The PDK used here is ASAP7 with modified .lib files: the timing, capacitance and power values were changed, while the .lef, .gds and wire RC files are unchanged. All results below are for the modified .lib, and differ from what the original PDK gives.

`config.mk`:
```
export PLATFORM = asap7
export DESIGN_NAME = alu_seq
export DESIGN_NICKNAME = d
export VERILOG_FILES = /design/src/rtl/alu_pkg.sv /design/src/rtl/rca_n.sv /design/src/rtl/alu_seq.sv
export SDC_FILE = /design/constraint.sdc
export NUM_CORES = 1
export LEC_CHECK = 0
export ABC_AREA = 1
export BUFFER_PORTS_ARGS = -buffer_cell BUFx2_ASAP7_75t_R
export CORE_AREA = 1 1 13.4 10.5
export CORNER = TC
export DETAILED_ROUTE_END_ITERATION = 6
export DIE_AREA = 0 0 14.4 11.5
export GPL_ROUTABILITY_DRIVEN = 0
export HOLD_SLACK_MARGIN = 5.0
export SLEW_MARGIN = 10
export SYNTH_ARGS = -nofsm -noshare
export SYNTH_HDL_FRONTEND = slang
export SYNTH_SLANG_ARGS = --single-unit
export TC_NLDM_LIB_FILES = /design/modified/asap7sc7p5t_AO_RVT_TT_nldm_211120.lib /design/modified/asap7sc7p5t_INVBUF_RVT_TT_nldm_220122.lib /design/modified/asap7sc7p5t_OA_RVT_TT_nldm_211120.lib /design/modified/asap7sc7p5t_SIMPLE_RVT_TT_nldm_211120.lib /design/modified/asap7sc7p5t_SEQ_RVT_TT_nldm_220123.lib
```
`constraint.sdc`:
```
# times in ps, capacitances in fF
create_clock -name Clock -period 550 [get_ports Clock]
set_clock_uncertainty 10 [all_clocks]
set_input_delay 110 -clock Clock [delete_from_list [all_inputs] [get_ports Clock]]
set_output_delay 110 -clock Clock [all_outputs]
set_load 5 [all_outputs]
```
`src/rtl/alu_pkg.sv`:
```
// Opcodes and controller state encoding shared by the registered ALU.
package alu_pkg;

    localparam logic [2:0] OP_ADD  = 3'b000;
    localparam logic [2:0] OP_SUB  = 3'b001;
    localparam logic [2:0] OP_SEXT = 3'b010;
    localparam logic [2:0] OP_ORR  = 3'b011;
    localparam logic [2:0] OP_ANDR = 3'b100;
    localparam logic [2:0] OP_CAT  = 3'b101;
    localparam logic [2:0] OP_MUL  = 3'b110;
    localparam logic [2:0] OP_SHL  = 3'b111;

    typedef enum logic {
        IDLE = 1'b0,
        MUL  = 1'b1
    } state_t;

endpackage

```
`src/rtl/rca_n.sv`:
```
// N-bit ripple-carry adder assembled from a chain of full-adder cells.
module full_adder (
    input  logic a,
    input  logic b,
    input  logic c_in,
    output logic s,
    output logic c_out
);
    assign s     = a ^ b ^ c_in;
    assign c_out = (a & b) | (c_in & (a ^ b));
endmodule

module rca_n #(
    parameter int N = 4
) (
    input  logic [N-1:0] a,
    input  logic [N-1:0] b,
    input  logic         c_in,
    output logic [N-1:0] s,
    output logic         c_out
);
    logic [N:0] c;

    assign c[0] = c_in;

    for (genvar i = 0; i < N; i++) begin : g_fa
        full_adder u_fa (
            .a    (a[i]),
            .b    (b[i]),
            .c_in (c[i]),
            .s    (s[i]),
            .c_out(c[i+1])
        );
    end

    assign c_out = c[N];
endmodule

```
`src/rtl/alu_seq.sv`:
```
// Registered ALU with Start/Busy/Done handshake; ALUout doubles as accumulator,
// multiply runs shift-add over N cycles.
module alu_seq
    import alu_pkg::*;
#(
    parameter int N   = 4,
    parameter int SHW = $clog2(2*N)
) (
    input  logic           Clock,
    input  logic           Reset_b,
    input  logic           Start,
    input  logic [N-1:0]   A,
    input  logic [N-1:0]   B,
    input  logic [2:0]     Function,
    input  logic           UseAcc,
    output logic [2*N-1:0] ALUout,
    output logic           Busy,
    output logic           Done
);
    localparam int CW = $clog2(N);

    state_t         state, state_nx;
    logic [2*N-1:0] alu_q, alu_nx;
    logic [2*N-1:0] prod, prod_nx, prod_add;
    logic [2*N-1:0] mcand, mcand_nx;
    logic [N-1:0]   mplier, mplier_nx;
    logic [CW-1:0]  cnt, cnt_nx;
    logic           done_q, done_nx;

    logic [N-1:0]   op_a, sum, diff;
    logic           carry;
    logic [2*N-1:0] res;

    assign op_a = UseAcc ? alu_q[N-1:0] : A;
    assign diff = op_a - B;

    rca_n #(.N(N)) u_rca (
        .a    (op_a),
        .b    (B),
        .c_in (1'b0),
        .s    (sum),
        .c_out(carry)
    );

    // Result of every single-cycle opcode, evaluated from the live inputs
    always_comb begin
        res = '0;
        case (Function)
            OP_ADD:  res = {{(N-1){1'b0}}, carry, sum};
            OP_SUB:  res = {{N{diff[N-1]}}, diff};
            OP_SEXT: res = {{N{B[N-1]}}, B};
            OP_ORR:  res = {{(2*N-1){1'b0}}, |{op_a, B}};
            OP_ANDR: res = {{(2*N-1){1'b0}}, &{op_a, B}};
            OP_CAT:  res = {op_a, B};
            OP_SHL:  res = {{N{1'b0}}, op_a} << B[SHW-1:0];
            default: res = '0;
        endcase
    end

    assign prod_add = prod + (mplier[0] ? mcand : '0);

    always_comb begin
        state_nx  = state;
        alu_nx    = alu_q;
        prod_nx   = prod;
        mcand_nx  = mcand;
        mplier_nx = mplier;
        cnt_nx    = cnt;
        done_nx   = 1'b0;
        case (state)
            IDLE: begin
                if (Start) begin
                    if (Function == OP_MUL) begin
                        prod_nx   = '0;
                        mcand_nx  = {{N{1'b0}}, op_a};
                        mplier_nx = B;
                        cnt_nx    = '0;
                        state_nx  = MUL;
                    end else begin
                        alu_nx  = res;
                        done_nx = 1'b1;
                    end
                end
            end
            MUL: begin
                prod_nx   = prod_add;
                mcand_nx  = mcand << 1;
                mplier_nx = mplier >> 1;
                cnt_nx    = cnt + 1'b1;
                // Last iteration writes the product straight into ALUout
                if (cnt == CW'(N-1)) begin
                    alu_nx   = prod_add;
                    state_nx = IDLE;
                    done_nx  = 1'b1;
                end
            end
            default: state_nx = IDLE;
        endcase
    end

    always_ff @(posedge Clock or negedge Reset_b) begin
        if (!Reset_b) begin
            state  <= IDLE;
            alu_q  <= '0;
            prod   <= '0;
            mcand  <= '0;
            mplier <= '0;
            cnt    <= '0;
            done_q <= 1'b0;
        end else begin
            state  <= state_nx;
            alu_q  <= alu_nx;
            prod   <= prod_nx;
            mcand  <= mcand_nx;
            mplier <= mplier_nx;
            cnt    <= cnt_nx;
            done_q <= done_nx;
        end
    end

    assign ALUout = alu_q;
    assign Busy   = (state == MUL);
    assign Done   = done_q;

endmodule

```
`asap7_excerpts/config.mk`:
```
# From asap7/config.mk (excerpt)
# The design's config.mk overrides what is set with ?=.
export DONT_USE_CELLS          = *x1p*_ASAP7* *xp*_ASAP7*
export DONT_USE_CELLS          += SDF* ICG*
export PLACE_DENSITY ?= 0.60
export MIN_ROUTING_LAYER       ?= M2
export MIN_CLK_ROUTING_LAYER   ?= M4
export MAX_ROUTING_LAYER       ?= M7
```
`asap7_excerpts/tech.lef`:
```
# From asap7/lef/asap7_tech_1x_201209.lef (excerpt)
LAYER M2
  TYPE ROUTING ;
  DIRECTION HORIZONTAL ;
  WIDTH 0.018 ;
  PITCH 0.045 0.036 ;
END M2
LAYER M3
  TYPE ROUTING ;
  DIRECTION VERTICAL ;
  PITCH 0.036 ;
  WIDTH 0.018 ;
END M3
LAYER M4
  TYPE ROUTING ;
  DIRECTION HORIZONTAL ;
  PITCH 0.048 ;
  WIDTH 0.024 ;
END M4
LAYER M5
  TYPE ROUTING ;
  DIRECTION VERTICAL ;
  PITCH 0.048 ;
  WIDTH 0.024 ;
END M5
LAYER M6
  TYPE ROUTING ;
  DIRECTION HORIZONTAL ;
  PITCH 0.064 ;
  WIDTH 0.032 ;
END M6
LAYER M7
  TYPE ROUTING ;
  DIRECTION VERTICAL ;
  PITCH 0.064 ;
  WIDTH 0.032 ;
  TYPE ROUTING ;
  DIRECTION VERTICAL ;
END M7
# From asap7/lef/asap7sc7p5t_28_R_1x_220121a.lef (excerpt)
SITE asap7sc7p5t
  CLASS CORE ;
  SIZE 0.054 BY 0.270 ;
END asap7sc7p5t
```
`asap7_excerpts/setRC.tcl`:
```
# From asap7/setRC.tcl (excerpt)
# kohm/um and fF/um, for estimates until the routed wires are extracted.
set_layer_rc -layer M2 -resistance 4.62311E-02 -capacitance 1.84542E-01
set_layer_rc -layer M3 -resistance 3.63251E-02 -capacitance 1.53955E-01
set_layer_rc -layer M4 -resistance 2.03083E-02 -capacitance 1.89434E-01
set_layer_rc -layer M5 -resistance 1.93005E-02 -capacitance 1.71593E-01
set_layer_rc -layer M6 -resistance 1.18619E-02 -capacitance 1.76146E-01
set_layer_rc -layer M7 -resistance 1.25311E-02 -capacitance 1.47030E-01
set_wire_rc -signal -resistance 3.23151E-02 -capacitance 1.73323E-01
set_wire_rc -clock -resistance 5.13971E-02 -capacitance 1.44549E-01
```
`asap7_excerpts/modified/cells.lib`:
```
/* Modified .lib (not the original ASAP7 values) */
/* Excerpt of the modified library that the flow read. Cells: for some kinds of gate, the type with
   the most total area after synthesis of run 1. It also covers part of the worst setup path after
   layout of run 1. Some of that path's arcs have their delay table, with only the index points near
   the path's slews and loads. Of an arc's conditions, only those that set its delay on the path are
   kept. Further tables are examples, with their first few index points only. Units and nominal
   conditions, the same in each file, are given once. Other cells, attributes and tables are
   omitted. */
/* /design/modified/asap7sc7p5t_AO_RVT_TT_nldm_211120.lib (modified) */
library (asap7sc7p5t_AO_RVT_TT_nldm_211120) {
  delay_model : table_lookup;
  capacitive_load_unit (1,ff);
  leakage_power_unit : "1pW";
  time_unit : "1ps";
  voltage_unit : "1V";
  input_threshold_pct_fall : 50;
  input_threshold_pct_rise : 50;
  nom_voltage : 0.7;
  output_threshold_pct_fall : 50;
  output_threshold_pct_rise : 50;
  slew_lower_threshold_pct_fall : 10;
  slew_lower_threshold_pct_rise : 10;
  slew_upper_threshold_pct_fall : 90;
  slew_upper_threshold_pct_rise : 90;
  lu_table_template (delay_template_7x7_x1) {
    variable_1 : input_net_transition;
    variable_2 : total_output_net_capacitance;
  }
  power_lut_template (power_template_7x7_x1) {
    variable_1 : input_transition_time;
    variable_2 : total_output_net_capacitance;
  }
  cell (AO21x1_ASAP7_75t_R) {
    area : 0.08748;
    leakage_power () {
      value : 169.866;
    }
    pin (Y) {
      direction : output;
      function : "(A1 * A2) + (B)";
      internal_power () {
        related_pin : "B";
        when : "(!A1 * !A2)";
        rise_power (power_template_7x7_x1) {
          index_1 ("5, 10");
          index_2 ("0.72, 1.44");
          values ( \
            "0.146554, 0.152433", \
            "0.140522, 0.146069" \
          );
        }
      }
    }
    pin (A1) {
      direction : input;
      capacitance : 0.750634;
    }
    pin (A2) {
      direction : input;
      capacitance : 0.769527;
    }
    pin (B) {
      direction : input;
      capacitance : 0.770495;
    }
  }
  cell (AOI22x1_ASAP7_75t_R) {
    area : 0.1458;
    pin (Y) {
      direction : output;
      function : "(!A1 * !B1) + (!A1 * !B2) + (!A2 * !B1) + (!A2 * !B2)";
      timing () {
        related_pin : "B1";
        timing_sense : negative_unate;
        timing_type : combinational;
        when : "(!A1 * A2 * B2)";
        cell_rise (delay_template_7x7_x1) {
          index_1 ("10, 20, 40");
          index_2 ("0.72, 1.44, 2.88");
          values ( \
            "10.6136, 12.7733, 17.0471", \
            "12.6254, 14.8378, 19.1094", \
            "15.791, 18.35, 23.1108" \
          );
        }
      }
    }
    pin (A1) {
      direction : input;
      capacitance : 1.44619;
    }
    pin (A2) {
      direction : input;
      capacitance : 1.62738;
    }
    pin (B1) {
      direction : input;
      capacitance : 1.31956;
    }
    pin (B2) {
      direction : input;
      capacitance : 1.51382;
    }
  }
}
/* /design/modified/asap7sc7p5t_INVBUF_RVT_TT_nldm_220122.lib (modified) */
library (asap7sc7p5t_INVBUF_RVT_TT_nldm_211120) {
  lu_table_template (delay_template_7x7_x1) {
    variable_1 : input_net_transition;
    variable_2 : total_output_net_capacitance;
  }
  cell (BUFx12f_ASAP7_75t_R) {
    area : 0.26244;
    leakage_power () {
      value : 1055.92;
    }
    pin (Y) {
      direction : output;
      function : "A";
    }
    pin (A) {
      direction : input;
      capacitance : 2.31945;
    }
  }
  cell (BUFx2_ASAP7_75t_R) {
    area : 0.0729;
    pin (Y) {
      direction : output;
      function : "A";
      timing () {
        related_pin : "A";
        timing_sense : positive_unate;
        timing_type : combinational;
        cell_rise (delay_template_7x7_x1) {
          index_1 ("5, 10");
          index_2 ("2.88, 5.76, 11.52");
          values ( \
            "13.1166, 16.9866, 24.3955", \
            "14.2229, 18.1638, 25.5286" \
          );
        }
      }
    }
    pin (A) {
      direction : input;
      capacitance : 0.528936;
    }
  }
  cell (INVx1_ASAP7_75t_R) {
    area : 0.04374;
    leakage_power () {
      value : 88.5047;
    }
    pin (Y) {
      direction : output;
      function : "!A";
      timing () {
        related_pin : "A";
        timing_sense : negative_unate;
        timing_type : combinational;
        cell_rise (delay_template_7x7_x1) {
          index_1 ("5, 10, 20");
          index_2 ("0.72, 1.44");
          values ( \
            "6.97622, 9.93966", \
            "8.78635, 11.7321", \
            "11.7091, 15.4213" \
          );
        }
      }
    }
    pin (A) {
      direction : input;
      capacitance : 0.650924;
    }
  }
}
/* /design/modified/asap7sc7p5t_OA_RVT_TT_nldm_211120.lib (modified) */
library (asap7sc7p5t_OA_RVT_TT_nldm_211120) {
  lu_table_template (delay_template_7x7_x1) {
    variable_1 : input_net_transition;
    variable_2 : total_output_net_capacitance;
  }
  power_lut_template (power_template_7x7_x1) {
    variable_1 : input_transition_time;
    variable_2 : total_output_net_capacitance;
  }
  cell (OAI21x1_ASAP7_75t_R) {
    area : 0.11664;
    leakage_power () {
      value : 137.283;
    }
    pin (Y) {
      direction : output;
      function : "(!A1 * !A2) + (!B)";
      timing () {
        related_pin : "B";
        timing_sense : negative_unate;
        timing_type : combinational;
        when : "(!A1 * A2)";
        cell_rise (delay_template_7x7_x1) {
          index_1 ("20, 40");
          index_2 ("1.44, 2.88");
          values ( \
            "8.71631, 11.2807", \
            "11.7433, 15.2753" \
          );
        }
      }
      internal_power () {
        related_pin : "B";
        when : "(!A1 * A2)";
        rise_power (power_template_7x7_x1) {
          index_1 ("5, 10");
          index_2 ("0.72, 1.44, 2.88");
          values ( \
            "0.326415, 0.329921, 0.335555", \
            "0.316908, 0.323257, 0.325565" \
          );
        }
      }
    }
    pin (A1) {
      direction : input;
      capacitance : 1.40162;
    }
    pin (A2) {
      direction : input;
      capacitance : 1.20015;
    }
    pin (B) {
      direction : input;
      capacitance : 1.57587;
    }
  }
}
/* /design/modified/asap7sc7p5t_SIMPLE_RVT_TT_nldm_211120.lib (modified) */
library (asap7sc7p5t_SIMPLE_RVT_TT_nldm_211120) {
  lu_table_template (delay_template_7x7_x1) {
    variable_1 : input_net_transition;
    variable_2 : total_output_net_capacitance;
  }
  cell (AND2x2_ASAP7_75t_R) {
    area : 0.08748;
    leakage_power () {
      value : 218.688;
    }
    pin (Y) {
      direction : output;
      function : "(A * B)";
      timing () {
        related_pin : "A";
        timing_sense : positive_unate;
        timing_type : combinational;
        cell_rise (delay_template_7x7_x1) {
          index_1 ("5, 10");
          index_2 ("1.44, 2.88");
          values ( \
            "13.5389, 16.0355", \
            "14.3828, 16.8719" \
          );
        }
      }
    }
    pin (A) {
      direction : input;
      capacitance : 0.686323;
    }
    pin (B) {
      direction : input;
      capacitance : 0.747377;
    }
  }
  cell (FAx1_ASAP7_75t_R) {
    area : 0.20412;
    leakage_power () {
      value : 341.624;
    }
    pin (CON) {
      direction : output;
      function : "(!A * !B) + (!A * !CI) + (!B * !CI)";
    }
    pin (SN) {
      direction : output;
      function : "(A * B * !CI) + (A * !B * CI) + (!A * B * CI) + (!A * !B * !CI)";
      timing () {
        related_pin : "CI";
        timing_sense : positive_unate;
        timing_type : combinational;
        when : "(A * !B)";
        cell_rise (delay_template_7x7_x1) {
          index_1 ("20, 40, 80");
          index_2 ("1.44, 2.88");
          values ( \
            "41.4473, 61.826", \
            "46.2654, 66.9722", \
            "54.2613, 76.8647" \
          );
        }
      }
    }
    pin (A) {
      direction : input;
      capacitance : 2.13754;
    }
    pin (B) {
      direction : input;
      capacitance : 2.33615;
    }
    pin (CI) {
      direction : input;
      capacitance : 1.74852;
    }
  }
  cell (NAND2x1_ASAP7_75t_R) {
    area : 0.08748;
    leakage_power () {
      value : 156.013;
    }
    pin (Y) {
      direction : output;
      function : "(!A) + (!B)";
    }
    pin (A) {
      direction : input;
      capacitance : 1.0694;
    }
    pin (B) {
      direction : input;
      capacitance : 1.06956;
    }
  }
  cell (NAND3x1_ASAP7_75t_R) {
    area : 0.16038;
    pin (Y) {
      direction : output;
      function : "(!A) + (!B) + (!C)";
      timing () {
        related_pin : "A";
        timing_sense : negative_unate;
        timing_type : combinational;
        cell_rise (delay_template_7x7_x1) {
          index_1 ("5, 10, 20, 40");
          index_2 ("1.44, 2.88");
          values ( \
            "12.6538, 18.4879", \
            "14.2775, 20.1275", \
            "17.6809, 23.4452", \
            "23.5893, 30.6497" \
          );
        }
      }
    }
    pin (A) {
      direction : input;
      capacitance : 1.39707;
    }
    pin (B) {
      direction : input;
      capacitance : 1.36116;
    }
    pin (C) {
      direction : input;
      capacitance : 1.30464;
    }
  }
  cell (NOR2x1_ASAP7_75t_R) {
    area : 0.08748;
    leakage_power () {
      value : 165.767;
    }
    pin (Y) {
      direction : output;
      function : "(!A * !B)";
    }
    pin (A) {
      direction : input;
      capacitance : 1.33181;
    }
    pin (B) {
      direction : input;
      capacitance : 1.35285;
    }
  }
  cell (NOR2x2_ASAP7_75t_R) {
    area : 0.1458;
    pin (Y) {
      direction : output;
      function : "(!A * !B)";
      timing () {
        related_pin : "B";
        timing_sense : negative_unate;
        timing_type : combinational;
        cell_rise (delay_template_7x7_x1) {
          index_1 ("20, 40");
          index_2 ("2.88, 5.76, 11.52, 23.04");
          values ( \
            "13.2883, 18.0838, 27.5206, 46.17", \
            "17.0114, 23.1977, 32.8991, 51.61" \
          );
        }
      }
    }
    pin (A) {
      direction : input;
      capacitance : 2.56795;
    }
    pin (B) {
      direction : input;
      capacitance : 2.7276;
    }
  }
  cell (OR3x1_ASAP7_75t_R) {
    area : 0.08748;
    leakage_power () {
      value : 100.762;
    }
    pin (Y) {
      direction : output;
      function : "(A) + (B) + (C)";
      timing () {
        related_pin : "A";
        timing_sense : positive_unate;
        timing_type : combinational;
        cell_rise (delay_template_7x7_x1) {
          index_1 ("5, 10, 20");
          index_2 ("0.72, 1.44, 2.88");
          values ( \
            "11.309, 13.9102, 18.8536", \
            "12.7333, 15.3297, 20.2808", \
            "15.1771, 17.7797, 22.7363" \
          );
        }
      }
    }
    pin (A) {
      direction : input;
      capacitance : 0.65066;
    }
    pin (B) {
      direction : input;
      capacitance : 0.608368;
    }
    pin (C) {
      direction : input;
      capacitance : 0.608683;
    }
  }
  cell (TIEHIx1_ASAP7_75t_R) {
    area : 0.04374;
    leakage_power () {
      value : 1.72736;
    }
    pin (H) {
      direction : output;
      function : "1";
    }
  }
  cell (XOR2x2_ASAP7_75t_R) {
    area : 0.16038;
    leakage_power () {
      value : 275.189;
    }
    pin (Y) {
      direction : output;
      function : "(A * !B) + (!A * B)";
      timing () {
        related_pin : "A";
        timing_sense : negative_unate;
        timing_type : combinational;
        when : "B";
        cell_fall (delay_template_7x7_x1) {
          index_1 ("20, 40, 80");
          index_2 ("1.44, 2.88");
          values ( \
            "29.5822, 32.4851", \
            "33.4124, 36.3081", \
            "38.5392, 41.4502" \
          );
        }
      }
    }
    pin (A) {
      direction : input;
      capacitance : 0.948462;
    }
    pin (B) {
      direction : input;
      capacitance : 1.00119;
    }
  }
}
/* /design/modified/asap7sc7p5t_SEQ_RVT_TT_nldm_220123.lib (modified) */
library (asap7sc7p5t_SEQ_RVT_TT_nldm_220123) {
  lu_table_template (delay_template_7x7) {
    variable_1 : input_net_transition;
    variable_2 : total_output_net_capacitance;
  }
  power_lut_template (passive_power_template_7x1) {
    variable_1 : input_transition_time;
  }
  cell (DFFASRHQNx1_ASAP7_75t_R) {
    area : 0.37908;
    leakage_power () {
      value : 432.832;
    }
    pin (QN) {
      direction : output;
      function : "IQN";
      timing () {
        related_pin : "CLK";
        timing_sense : non_unate;
        timing_type : rising_edge;
        cell_rise (delay_template_7x7) {
          index_1 ("5, 10, 20");
          index_2 ("0.72, 1.44");
          values ( \
            "38.9774, 42.9192", \
            "40.2881, 44.2287", \
            "42.8382, 46.7919" \
          );
        }
      }
    }
    pin (CLK) {
      direction : input;
      capacitance : 0.652688;
      internal_power () {
        when : "(!D * !RESETN * !SETN * !QN)";
        rise_power (passive_power_template_7x1) {
          index_1 ("5, 10");
          values ( \
            "0.277695, 0.274672" \
          );
        }
      }
    }
    pin (D) {
      direction : input;
      capacitance : 0.791967;
    }
    pin (RESETN) {
      direction : input;
      capacitance : 1.0431;
    }
    pin (SETN) {
      direction : input;
      capacitance : 1.52202;
    }
    ff (IQN,IQNN) {
      clear : "!SETN";
      clocked_on : "CLK";
      next_state : "!D";
      preset : "!RESETN";
    }
  }
}
```
Results with the modified .lib:
# --- Word level (Yosys, flattened, before mapping) ---
# Cells that the tools add are included.
totals:
  reg_bits: 32
  input_bits: 15
op_classes:
  n_eq_ne: 12
  n_bitwise: 18
  n_reduce_logical: 5
  mux: 27
  addsub: 3
  shifts: 1
ops:
  columns: ["op", "count"]
  rows:
  - ["two-way mux 8 bit", 8]
  - ["case mux 8 bit (7 select lines)", 1]
  - ["case mux 8 bit (2 select lines)", 3]
  - ["equality test 3 bit, second input constant", 4]
  - ["two-way mux 4 bit", 3]
  - ["adder 8 bit", 1]
  - ["case mux 4 bit (2 select lines)", 1]
  - ["AND reduction 8 bit", 1]
  - ["OR reduction 8 bit", 1]
  - ["left shift 4 x 3 -> 8 bit", 1]
  - ["AND 1 bit", 7]
  - ["bitwise XOR 1 bit", 7]
  - ["equality test 3 x 2 -> 1 bit, second input constant", 2]
  - ["two-way mux 1 bit", 6]
  - ["!= test 2 bit, second input constant", 3]
  - ["two-way mux 2 bit", 2]
  - ["case mux 1 bit (2 select lines)", 2]
  - ["case mux 2 bit (2 select lines)", 1]
  - ["subtractor 4 bit", 1]
  - ["equality test 3 x 1 -> 1 bit, second input constant", 1]
  - ["zero test 3 bit", 1]
  - ["bitwise OR 1 bit", 3]
  - ["AND reduction 3 bit", 1]
  - ["adder 2 x 1 -> 2 bit, second input constant", 1]
  - ["4 further kinds", 4]

# --- Longest topological paths before layout ---
# Gate-level depths: netlist of run 1.
logic_depth:
  depth_word: 12
  mapped_depth: 14
  mapped_depth_nobuf: 13

# --- Modules after synthesis ---
# From an unflattened synthesis of run 1, not the netlist that was laid out.
unflattened:
  cells_unflattened: 339
  area_unflattened_um2: 40.241
by_module_without_submodules:
  columns: ["module", "n_inst", "seq_area_each_um2", "cells_per_inst", "area_each_um2"]
  rows:
  - ["alu_seq", 1, 12.131, 327, 38.841]
  - ["full_adder", 4, 0.000, 3, 0.350]

# --- Worst setup path after synthesis of run 1 ---
# OpenSTA, ideal clock, no wires.
synth_path:
  path_type: "input port to flip-flop"
  start: "in UseAcc"
  end: "reg alu_q[3], in the netlist ALUout[3]"
  t_required_ps: 520.2
  arrival_time_ps: 344.0
  path_stages: 12
  setup_time_ps: 19.8
  setup_slack_ps: 176.2
  cell_sequence: "BUFx12f -> NOR2x1 -> NOR2x2 -> XOR2x2 -> NAND3x1 -> OAI21x1 -> FAx1 -> FAx1 -> AOI22x1 -> OAI21x1 -> OAI21x1 -> AOI22x1"
synth_between:
  elab_chain_cells: 11
  word_cells_on_any_way: 18
  classes_between: "add/sub: 1; shift: 1; mux: 5; bitwise: 11"
synth_rtl:
  columns: ["item", "line_no", "source"]
  rows:
  - ["start: declaration", "alu_seq.sv:15", "input logic UseAcc,"]
  - ["two-way mux 4 bit (*)", "alu_seq.sv:34", "assign op_a = UseAcc ? alu_q[N-1:0] : A;"]
  - ["AND 1 bit or bitwise XOR 1 bit (tied branches)", "rca_n.sv:10", "assign c_out = (a & b) | (c_in & (a ^ b));"]
  - ["AND 1 bit", "rca_n.sv:10", null]
  - ["bitwise OR 1 bit", "rca_n.sv:10", null]
  - ["AND 1 bit", "rca_n.sv:10", null]
  - ["bitwise OR 1 bit", "rca_n.sv:10", null]
  - ["bitwise XOR 1 bit", "rca_n.sv:9", "assign s = a ^ b ^ c_in;"]
  - ["case mux 8 bit (7 select lines) (*)", "alu_seq.sv:48", "case (Function)"]
  - ["two-way mux 8 bit (*)", "alu_seq.sv:73", "if (Function == OP_MUL) begin"]
  - ["two-way mux 8 bit (*)", "alu_seq.sv:72", "if (Start) begin"]
  - ["case mux 8 bit (2 select lines) (*)", "alu_seq.sv:70", "case (state)"]
  - ["end signal: assignment", "alu_seq.sv:112", "alu_q <= alu_nx;"]
  - ["end: declaration", "alu_seq.sv:23", "logic [2*N-1:0] alu_q, alu_nx;"]
# Mark *: on every way between the ends. The rest lies on a longest branch, timed or not. The select of a mux whose other input is x is not followed.
# A chain may end at the register's enable or synchronous reset.

# --- Worst setup path after layout of run 1 ---
# Ends and elaborated chain as after synthesis.

# --- Cells and area after synthesis of run 1, for the excerpt's cell types ---
synth_cell_usage:
  columns: ["cell_type", "count", "area_um2"]
  rows:
  - ["DFFASRHQNx1", 32, 12.131]
  - ["OAI21x1", 37, 4.316]
  - ["AO21x1", 29, 2.537]
  - ["NOR2x1", 27, 2.362]
  - ["AND2x2", 26, 2.274]
  - ["INVx1", 46, 2.012]
  - ["AOI22x1", 10, 1.458]
  - ["FAx1", 5, 1.021]
  - ["NAND2x1", 9, 0.787]
  - ["BUFx12f", 2, 0.525]
  - ["OR3x1", 6, 0.525]
  - ["BUFx2", 7, 0.510]
  - ["XOR2x2", 3, 0.481]
  - ["NOR2x2", 3, 0.437]
  - ["NAND3x1", 1, 0.160]
  - ["TIEHIx1", 1, 0.044]
  - ["other types (21)", 69, 7.640]
  - ["total", 313, 39.220]

# --- Slew, load and delay along the final worst setup path of run 1 ---
# Extracted parasitics: loads include the wires, and delays are computed at the effective capacitance, not at the whole load.
layout_launch:
  path_type: "input port to flip-flop"
  input_arrival_ps: 110.0
layout_path_arcs:
  columns: ["cell_type", "arc", "edges", "wire_delay_in_ps", "in_slew_ps", "load_fF", "cell_delay_ps"]
  rows:
  - ["BUFx2", "A -> Y", "rise -> rise", 0.0, 0.1, 11.19, 22.2]
  - ["NOR2x1", "A -> Y", "rise -> fall", 0.7, 35.8, 2.85, 21.9]
  - ["NOR2x2", "B -> Y", "fall -> rise", 0.3, 24.4, 10.34, 25.5]
  - ["XOR2x2", "A -> Y", "rise -> fall", 2.1, 45.2, 2.35, 35.8]
  - ["NAND3x1", "A -> Y", "fall -> rise", 0.1, 15.0, 2.74, 21.1]
  - ["OAI21x1", "B -> Y", "rise -> fall", 0.2, 43.0, 1.92, 15.4]
  - ["FAx1", "CI -> CON", "fall -> rise", 0.2, 17.6, 1.86, 25.2]
  - ["FAx1", "CI -> SN", "rise -> rise", 0.2, 43.6, 1.57, 48.7]
  - ["AOI22x1", "B2 -> Y", "rise -> fall", 0.1, 47.0, 1.62, 17.6]
  - ["OAI21x1", "B -> Y", "fall -> rise", 0.1, 20.5, 1.63, 9.1]
  - ["OAI21x1", "A1 -> Y", "rise -> fall", 0.2, 19.3, 1.40, 9.0]
  - ["AOI22x1", "B1 -> Y", "fall -> rise", 0.1, 20.2, 0.89, 13.2]
layout_capture:
  arrival_time_ps: 379.1
  t_required_ps: 560.7
  setup_slack_ps: 181.6

Results with the modified .lib:
==> flow_metrics.py, run 1 <==
metrics = {
    "worst_setup_path": {
        "cp_max_fo": 8,
        "path_class": "primary input to flip-flop",
        "start_kind": "primary input",
        "worstPathArrival_ps": 379,
        "required_ps": 561,
        "r2r-end": "ALUout[6]$_DFFE_PN0P_",
        "crit_start": "UseAcc",
        "crit_path_end": "ALUout[3]$_DFFE_PN0P_",
        "cp-end-kind": "flip-flop",
        "reg2reg_slack_ps": 218,
        "reg2reg_depth": 13,
        "r2r_start": "mplier[0]$_DFFE_PN0P_",
    },
    "detailed_routing": {
        "via_count": 2788,
        "drc": 0,
        "wl_per_cell_um": 1.82,
        "dr.pass1.iters": 3,
        "drt_iter0_drc": 79,
        "routed_wl_um": 783,
        "wl_m2_um": 367,
        "drtAntennaViolNets": 0,
        "via_per_inst": 6.47,
        "dr_wl_m3_um": 315,
        "wl_m4_um": 84,
    },
    "logic_synthesis": {
        "yosysWarnings": 1,
        "synth-seq-cells": 32,
        "synth.area.top_cells": "DFFASRHQNx1 31%, OAI21x1 11%, AO21x1 6.5%, NOR2x1 6.0%, AND2x2 5.8%",
        "ys_types": 37,
        "yosys.area.top_type": "DFFASRHQNx1",
        "ys_seq_area_share_pct": 30.9,
        "synth_async_sr_flop_share_pct": 100,
        "synth_top_area_share_pct": 30.9,
        "synthCells": 313,
        "syn_area_um2": 39.2,
        "synth_ff_type": "DFFASRHQNx1",
        "syn_area_per_cell_um2": 0.125,
    },
    "pwr": {
        "p_per_area_nw_per_um2": 9190,
        "total_power_w": 0.000399,
        "peakVddDrop_v": 0.00186,
        "p_leak_nw": 41.1,
    },
    "place": {
        "port_buffers": 24,
        "post-place-cells": 423,
        "placed_area_um2": 42.6,
        "hpwl_um": 622,
    },
    "floorplanning": {
        "die_x_um": 14.4,
        "die-area_um2": 166,
        "core-area_um2": 114,
        "pin_count": 25,
        "row_count": 34,
        "fp.dieH_um": 11.5,
        "initial_core_util_pct": 34.5,
    },
    "timing": {
        "rsz0062_at_grt": "no",
        "period_share_pct": 67.0,
        "setup_viol": 0,
        "slew_headroom_pct": 57.6,
        "drv_slew": 0,
        "tns_ps": 0,
        "tightest_slew_ps": 136,
        "period_needed_ps": 368,
        "max_freq_mhz": 2710,
        "hold_viol_final": 0,
    },
    "grt": {
        "grt_usage_pct": 5.93,
        "grt_max_degree": 33,
        "overflow": 0,
        "grt_pass1_wl_um": 1270,
        "grt_pass1_vias": 2604,
    },
    "status": {
        "status": "finished, final reports clean",
    },
    "cells_and_area": {
        "insertedDiodeCount": 0,
        "design_area_um2": 43.4,
        "area_growth_pct": 10.6,
        "finalNetCount": 382,
        "final_cell_mix": "46 x INVx1, 37 x OAI21x1, 32 x DFFASRHQNx1, 32 x TIEHIx1, 29 x AO21x1",
        "fin_cells": 431,
        "layout-drive-gt1-share_pct": 24.5,
        "final_common_cell": "INVx1",
    },
    "clock_tree": {
        "hold_buffers": 0,
        "h-tree-depth": 2,
        "cts_tree": "built",
        "clockRootBuffer": "BUFx4",
        "clock_sinks": 32,
        "clkSlewWorstSetupHoldPaths_ps": 17,
        "insertion_delay_ps": 36,
        "cts_setup_buffers": 0,
        "clk_path_buf_depth": 2,
        "ctsResizeCount": 0,
        "cts_made_buffers": 5,
    },
    "job": {
        "cap_violations": 0,
    },
    "worst_hold_path": {
        "hp-class": "flip-flop to flip-flop",
    },
}
worst max-delay path, stage by stage:
cell and delay, ps:
BUFx2 22, NOR2x1 22, NOR2x2 25, XOR2x2 36, NAND3x1 21, OAI21x1 15
FAx1 25, FAx1 49, AOI22x1 18, OAI21x1 9, OAI21x1 9, AOI22x1 13
through the flow:
stage | worst slack [ps] | utilization [%] | hold slack (ps)
global placement | 148 | 37.6 | 34.0
CTS | 184 | 38.2 | 33.8
floorplan | 176 | - | 32.4
detailed placement | 141 | 37.6 | 34.3
global route | 174 | 38.2 | 36.1
finish | 182 | 38.2 | 33.7
cells by family (layout without fill, tap and decap cells):
family,Yosys count,in the layout,synth area share (%)
AO/OA/AOI/OAI,107,107,30.8
AND/OR/NAND/NOR,94,94,22.2
buffers and inverters,68,87,10.8
flip-flops,32,32,30.9
adder cells (fa/ha/maj),5,5,2.60
other,1,32,0.112
XOR/XNOR,6,6,2.53
area by class of cell:
type,instances,area (um^2)
flip-flops and latches,32,12.1
multi-input cells,212,22.8
inverters,54,2.49
fillers,583,70.2
repair buffers,25,1.84
tie cells,32,1.40
well taps,68,1.98
clock buffers,5,0.510
clock inverters,3,0.204
Yosys cell counts, types with 2 or more instances:
library cell   n
FAx1           5
DFFASRHQNx1   32
OA211x2        3
AND2x2        26
NOR2x2         3
AND2x4         2
BUFx12f        2
BUFx3          2
AOI22x1       10
AO21x1        29
AO22x1         6
NOR2x1        27
AOI21x1       14
OA21x2         6
XOR2x1         2
OR3x1          6
INVx1         46
INVx2          7
BUFx2          7
NAND2x1        9
AND3x1        15
OAI21x1       37
XOR2x2         3
power breakdown:
group	leakage (nW)	switching (W)	internal, W
logic	32.0	0.000126	0.0000832
registers	7.98	0.0000318	0.000104
clock network	1.12	0.0000304	0.0000231
metal layers:
metal	share of wire, %	track usage (%)	vias to the layer above
M7	0	0	-
M6	0	0	0
M5	1.9	1.14	0
M4	11	2.54	17
M3	40	9.58	147
M2	47	16.1	1544
M1	-	-	1080
registers in the layout (all words and copies together), names as in the netlist:
name and count:
ALUout 8, mcand 8, prod 8, mplier 4, cnt 2, Busy 1
Done 1
worst min path at each step:
stage | start | to | slack (ps) | cells after the start
after detailed placement | prod[2]$_DFFE_PN0P_ | prod[2]$_DFFE_PN0P_ | 34 | 1
after CTS | prod[2]$_DFFE_PN0P_ | prod[2]$_DFFE_PN0P_ | 34 | 1
after global placement | prod[2]$_DFFE_PN0P_ | prod[2]$_DFFE_PN0P_ | 34 | 1
final | prod[2]$_DFFE_PN0P_ | prod[2]$_DFFE_PN0P_ | 34 | 1
after floorplan | prod[2]$_DFFE_PN0P_ | prod[2]$_DFFE_PN0P_ | 32 | 1
after global routing | prod[2]$_DFFE_PN0P_ | prod[2]$_DFFE_PN0P_ | 36 | 1
(Power assumes the default switching activity.)
==> run 2, diff against run 1 <==
==> constraint.sdc (replaced) <==
# times in ps, capacitances in fF
create_clock -name Clock -period 380 [get_ports Clock]
set_clock_uncertainty 10 [all_clocks]
set_input_delay 76 -clock Clock [delete_from_list [all_inputs] [get_ports Clock]]
set_output_delay 76 -clock Clock [all_outputs]
set_load 5 [all_outputs]
Results with the modified .lib:
==> run 2 against run 1 <==
Effect of this change:
- worst hold slack worse by 0.31 ps
- critical path type unchanged
- via count rose by 1.7%
- register-to-register slack got worse by 140 ps
- highest routed layer unchanged
- worst setup slack got worse by 110 ps
==> flow_metrics.py, run 2 (synthesis results as in run 1) <==
metrics = {
    "grt": {
        "grt_pass1_vias": 2636,
        "grt_pass1_wl_um": 1300,
        "overflow": 0,
        "grt_usage_pct": 6.11,
        "grt_max_degree": 33,
    },
    "clock_tree": {
        "clock_sinks": 32,
        "clk_path_buf_depth": 2,
        "clkSlewWorstSetupHoldPaths_ps": 16,
        "clockRootBuffer": "BUFx4",
        "cts_setup_buffers": 0,
        "hold_buffers": 0,
        "insertion_delay_ps": 36,
        "cts_made_buffers": 5,
        "h-tree-depth": 2,
        "ctsResizeCount": 0,
        "cts_tree": "built",
    },
    "cells_and_area": {
        "insertedDiodeCount": 0,
        "finalNetCount": 388,
        "final_util_pct": 38.7,
        "final_cell_mix": "46 x INVx1, 37 x OAI21x1, 32 x DFFASRHQNx1, 32 x TIEHIx1, 29 x AO21x1",
        "layout-drive-gt1-share_pct": 25.7,
        "fin_cells": 437,
        "final_common_cell": "INVx1",
        "area_growth_pct": 12.0,
    },
    "pwr": {
        "p_leak_nw": 42.1,
        "p_per_area_nw_per_um2": 13400,
        "peakVddDrop_v": 0.00245,
        "total_power_w": 0.000588,
    },
    "place": {
        "hpwl_um": 637,
        "port_buffers": 24,
        "post-place-cells": 429,
    },
    "floorplanning": {
        "die-area_um2": 166,
        "fp.dieH_um": 11.5,
        "pin_count": 25,
        "die_x_um": 14.4,
        "core-area_um2": 114,
        "initial_core_util_pct": 34.5,
        "row_count": 34,
    },
    "timing": {
        "period_share_pct": 81.4,
        "hold_slack_ps": 33.4,
        "drv_slew": 0,
        "slew_headroom_pct": 60.6,
        "tightest_slew_ps": 126,
        "tns_ps": 0,
        "max_freq_mhz": 3230,
        "rsz0062_at_grt": "no",
        "hold_viol_final": 0,
        "setup_viol": 0,
        "period_needed_ps": 309,
    },
    "detailed_routing": {
        "drc": 0,
        "wl_per_cell_um": 1.81,
        "drt_iter0_drc": 51,
        "via_per_inst": 6.49,
        "routed_wl_um": 791,
        "dr_wl_m3_um": 336,
        "wl_m2_um": 347,
        "via_count": 2835,
        "dr.pass1.iters": 3,
        "wl_m4_um": 92,
        "drtAntennaViolNets": 0,
    },
    "job": {
        "cap_violations": 0,
    },
    "worst_hold_path": {
        "hold_depth": 1,
        "hp-class": "flip-flop to flip-flop",
    },
    "worst_setup_path": {
        "reg2reg_depth": 11,
        "required_ps": 392,
        "worstPathArrival_ps": 321,
        "start_kind": "primary input",
        "cp_max_fo": 8,
        "cp-end-kind": "flip-flop",
        "path_class": "primary input to flip-flop",
    },
    "status": {
        "status": "finished, final reports clean",
    },
}
## run 2: worst max-delay path, cell delays in order
cell     delay (ps)
BUFx2            23
NOR2x1           22
NOR2x2           11
XOR2x2           29
NAND3x1          21
OAI21x1          14
FAx1             25
FAx1             50
AOI22x1          18
OAI21x1           9
OAI21x1           9
AOI22x1          13
## run 2: cell type report
| cell class | instances | area [um^2] |
|---|---|---|
| clock buffers | 5 | 0.510 |
| clock inverters | 3 | 0.262 |
| fillers | 589 | 69.6 |
| inverters | 54 | 2.49 |
| multi-input cells | 212 | 22.8 |
| flip-flops and latches | 32 | 12.1 |
| well taps | 68 | 1.98 |
| tie cells | 32 | 1.40 |
| repair buffers | 31 | 2.36 |
## run 2: metal layers
metal | global-route usage, % | vias to the layer above | share of wire, %
M7 | 0 | - | 0
M6 | 0 | 0 | 0
M5 | 1.14 | 0 | 1.8
M4 | 2.35 | 20 | 12
M3 | 10.3 | 161 | 42
M2 | 16.4 | 1563 | 44
M1 | - | 1091 | -
## run 2: stage by stage
step                worst slack (ps)  cell area [um^2]
detailed placement              29.1              43.2
finish                          70.7              43.9
CTS                             72.0              43.9
global placement                31.4              43.2
global route                    61.5              43.9
floorplan                       40.2              40.6
## run 2: power by group
| group | switching, W | leakage [nW] | total [W] | internal [W] |
|---|---|---|---|---|
| clock | 0.0000478 | 1.30 | 0.0000827 | 0.0000349 |
| combinational | 0.000186 | 32.9 | 0.000312 | 0.000126 |
| sequential | 0.0000424 | 7.98 | 0.000193 | 0.000151 |
## run 2: path summary, 6_finish.rpt
kind / startpoint / to / slack (ps)
worst min register to register: prod[2]$_DFFE_PN0P_ / prod[2]$_DFFE_PN0P_ / 33
worst max register to register: mplier[0]$_DFFE_PN0P_ / ALUout[6]$_DFFE_PN0P_ / 74
worst max-delay path: UseAcc / ALUout[3]$_DFFE_PN0P_ / 71
worst min-delay path: prod[2]$_DFFE_PN0P_ / prod[2]$_DFFE_PN0P_ / 33
max in group asynchronous: Reset_b / mplier[1]$_DFFE_PN0P_ / 281
min in group asynchronous: Reset_b / prod[4]$_DFFE_PN0P_ / 49
==> run 3, diff against run 2 <==
==> constraint.sdc (replaced) <==
# times in ps, capacitances in fF
create_clock -name Clock -period 265 [get_ports Clock]
set_clock_uncertainty 10 [all_clocks]
set_input_delay 53 -clock Clock [delete_from_list [all_inputs] [get_ports Clock]]
set_output_delay 53 -clock Clock [all_outputs]
set_load 5 [all_outputs]
Results with the modified .lib:
==> run 3 against run 2 <==
Effect of this change:
- the flow now finishes with violations (negative setup slack)
- first-iteration DRC count down 29%
- power increased by 56%
- worst hold slack worse by 6.5 ps
- sequential power up 40%
- worst setup slack got worse by 89 ps
- final area rose by 8.7%
- flip-flop and latch count stayed put
- via count is 4.8% higher
- clock-buffer cell count stayed put
- register-to-register slack got worse by 93 ps
- critical path type is now flip-flop to flip-flop
- critical endpoint unchanged
- largest cell class unchanged
==> flow_metrics.py, run 3 (synthesis results as in run 1) <==
metrics = {
    "worst_setup_path": {
        "r2r_start": "ALUout[1]$_DFFE_PN0P_",
        "reg2reg_slack_ps": -19,
        "required_ps": 278,
        "path_class": "flip-flop to flip-flop",
        "cp_max_fo": 2,
        "start_kind": "flip-flop",
        "r2r-end": "ALUout[3]$_DFFE_PN0P_",
        "reg2reg_depth": 11,
        "cp-end-kind": "flip-flop",
        "worstPathArrival_ps": 296,
    },
    "timing": {
        "hold_viol_final": 0,
        "max_freq_mhz": 3530,
        "tightest_slew_ps": 124,
        "period_share_pct": 107,
        "setup_ws_ps": -18.6,
        "rsz0062_at_grt": "yes",
        "slew_headroom_pct": 61.3,
        "period_needed_ps": 284,
        "setup_viol": 4,
        "tns_ps": -45.6,
        "drv_slew": 0,
    },
    "worst_hold_path": {
        "hp-start": "Start",
        "hold_depth": 3,
        "hp-class": "primary input to flip-flop",
        "hold_path_end": "Busy$_DFF_PN0_",
    },
    "floorplanning": {
        "fp.dieH_um": 11.5,
        "core-area_um2": 114,
        "row_count": 34,
        "die-area_um2": 166,
        "initial_core_util_pct": 34.5,
        "pin_count": 25,
        "die_x_um": 14.4,
    },
    "pwr": {
        "internal-power_w": 0.000510,
        "pwr-share-clk_pct": 12.2,
        "p_sw_w": 0.000407,
        "p_sw_share_pct": 44.4,
        "p_leak_nw": 49.7,
        "p_per_area_nw_per_um2": 19200,
        "peakVddDrop_v": 0.00489,
        "combinationalPowerShare_pct": 58.3,
        "power.share.sequential_pct": 29.5,
    },
    "grt": {
        "grt_max_degree": 33,
        "grtUsagem2_pct": 15.8,
        "grt_pass1_wl_um": 1310,
        "grt_util_m4_pct": 1.80,
        "overflow": 0,
        "grt_usage_pct": 6.11,
        "busiest_layer": "M2",
        "grt_use_m3_pct": 11.0,
        "grt_pass1_vias": 2745,
    },
    "clock_tree": {
        "h-tree-depth": 2,
        "clkSlewWorstSetupHoldPaths_ps": 17,
        "cts_tree": "built",
        "ctsResizeCount": 0,
        "cts_made_buffers": 5,
        "clk_path_buf_depth": 2,
        "clock_sinks": 32,
        "insertion_delay_ps": 36,
        "clockRootBuffer": "BUFx4",
    },
    "detailed_routing": {
        "drtAntennaViolNets": 0,
        "dr.pass1.iters": 2,
        "routed_wl_um": 815,
        "wl_per_cell_um": 1.71,
        "via_per_inst": 6.22,
        "drt_iter0_drc": 36,
        "drc": 0,
        "via_count": 2971,
    },
    "cells_and_area": {
        "finalNetCount": 429,
        "area_growth_pct": 21.8,
        "final_util_pct": 42.1,
        "final_cell_mix": "46 x INVx1, 46 x BUFx3, 37 x OAI21x1",
        "layout-drive-gt1-share_pct": 33.7,
        "fin_cells": 478,
        "insertedDiodeCount": 0,
    },
    "place": {
        "hpwl_um": 672,
        "post-place-cells": 466,
        "post-place-ws_ps": -43.6,
        "port_buffers": 24,
    },
    "status": {
        "status": "finished, violations left",
        "failed_checks": "negative setup slack",
    },
    "job": {
        "cap_violations": 0,
    },
}
-- run 3: timing repair --
action	CTS	global route
endpoints found under the setup margin	5	6
setup buffers	3	1
pin swaps	8	3
hold buffers	0	0
-- run 3: power groups by stage --
stage                     registers (W)  clock network [W]  logic [W]
final                          0.000271           0.000112   0.000534
after global placement         0.000273                  0   0.000524
after global routing           0.000275           0.000120   0.000556
after floorplan                0.000271                  0   0.000410
after CTS                      0.000272           0.000114   0.000535
after detailed placement       0.000275                  0   0.000529
-- run 3: per-layer routing --
layer	wire, um	vias to the layer above	share of wire (%)
M7	0	-	0
M6	0	0	0
M5	16	0	2.0
M4	75	20	9.2
M3	364	157	45
M2	358	1620	44
M1	-	1174	-
-- run 3: worst max path at each step --
stage                          startpoint               endpoint  slack (ps)  depth (start not counted)
floorplan                          UseAcc  ALUout[3]$_DFFE_PN0P_         -47                         12
detailed placement                 UseAcc  ALUout[3]$_DFFE_PN0P_         -44                         12
finish              ALUout[1]$_DFFE_PN0P_  ALUout[3]$_DFFE_PN0P_         -19                         11
CTS                 ALUout[1]$_DFFE_PN0P_  ALUout[3]$_DFFE_PN0P_         -23                         11
global route        ALUout[1]$_DFFE_PN0P_  ALUout[3]$_DFFE_PN0P_         -31                         11
global placement                   UseAcc  ALUout[3]$_DFFE_PN0P_         -40                         12
-- run 3: stage by stage --
step	total power, W	hold WS [ps]	instance area, um^2
2_1_floorplan	0.000681	26.9	40.8
3_3_place_gp	0.000798	35.0	46.7
3_5_place_dp	0.000804	35.0	46.7
4_1_cts	0.000921	26.2	47.7
5_1_grt	0.000950	26.4	47.8
6_report	0.000917	26.9	47.8
-- run 3: layout make-up --
cell class              count  area (um^2)
clock buffers               5        0.510
multi-input cells         212         23.0
inverters                  54         2.49
clock inverters             3        0.204
well taps                  68         1.98
tie cells                  32         1.40
repair buffers             72         6.07
flip-flops and latches     32         12.1
fillers                   582         65.8
-- run 3: critical path, stage by stage, from the launching register on --
cell and delay (ps):
DFFASRHQNx1 52, AND2x4 19, NOR2x2 8, XOR2x2 29, NAND3x1 20, OAI21x1 14
FAx1 27, FAx1 45, AOI22x1 15, OAI21x1 8, OAI21x1 9, AOI22x1 13
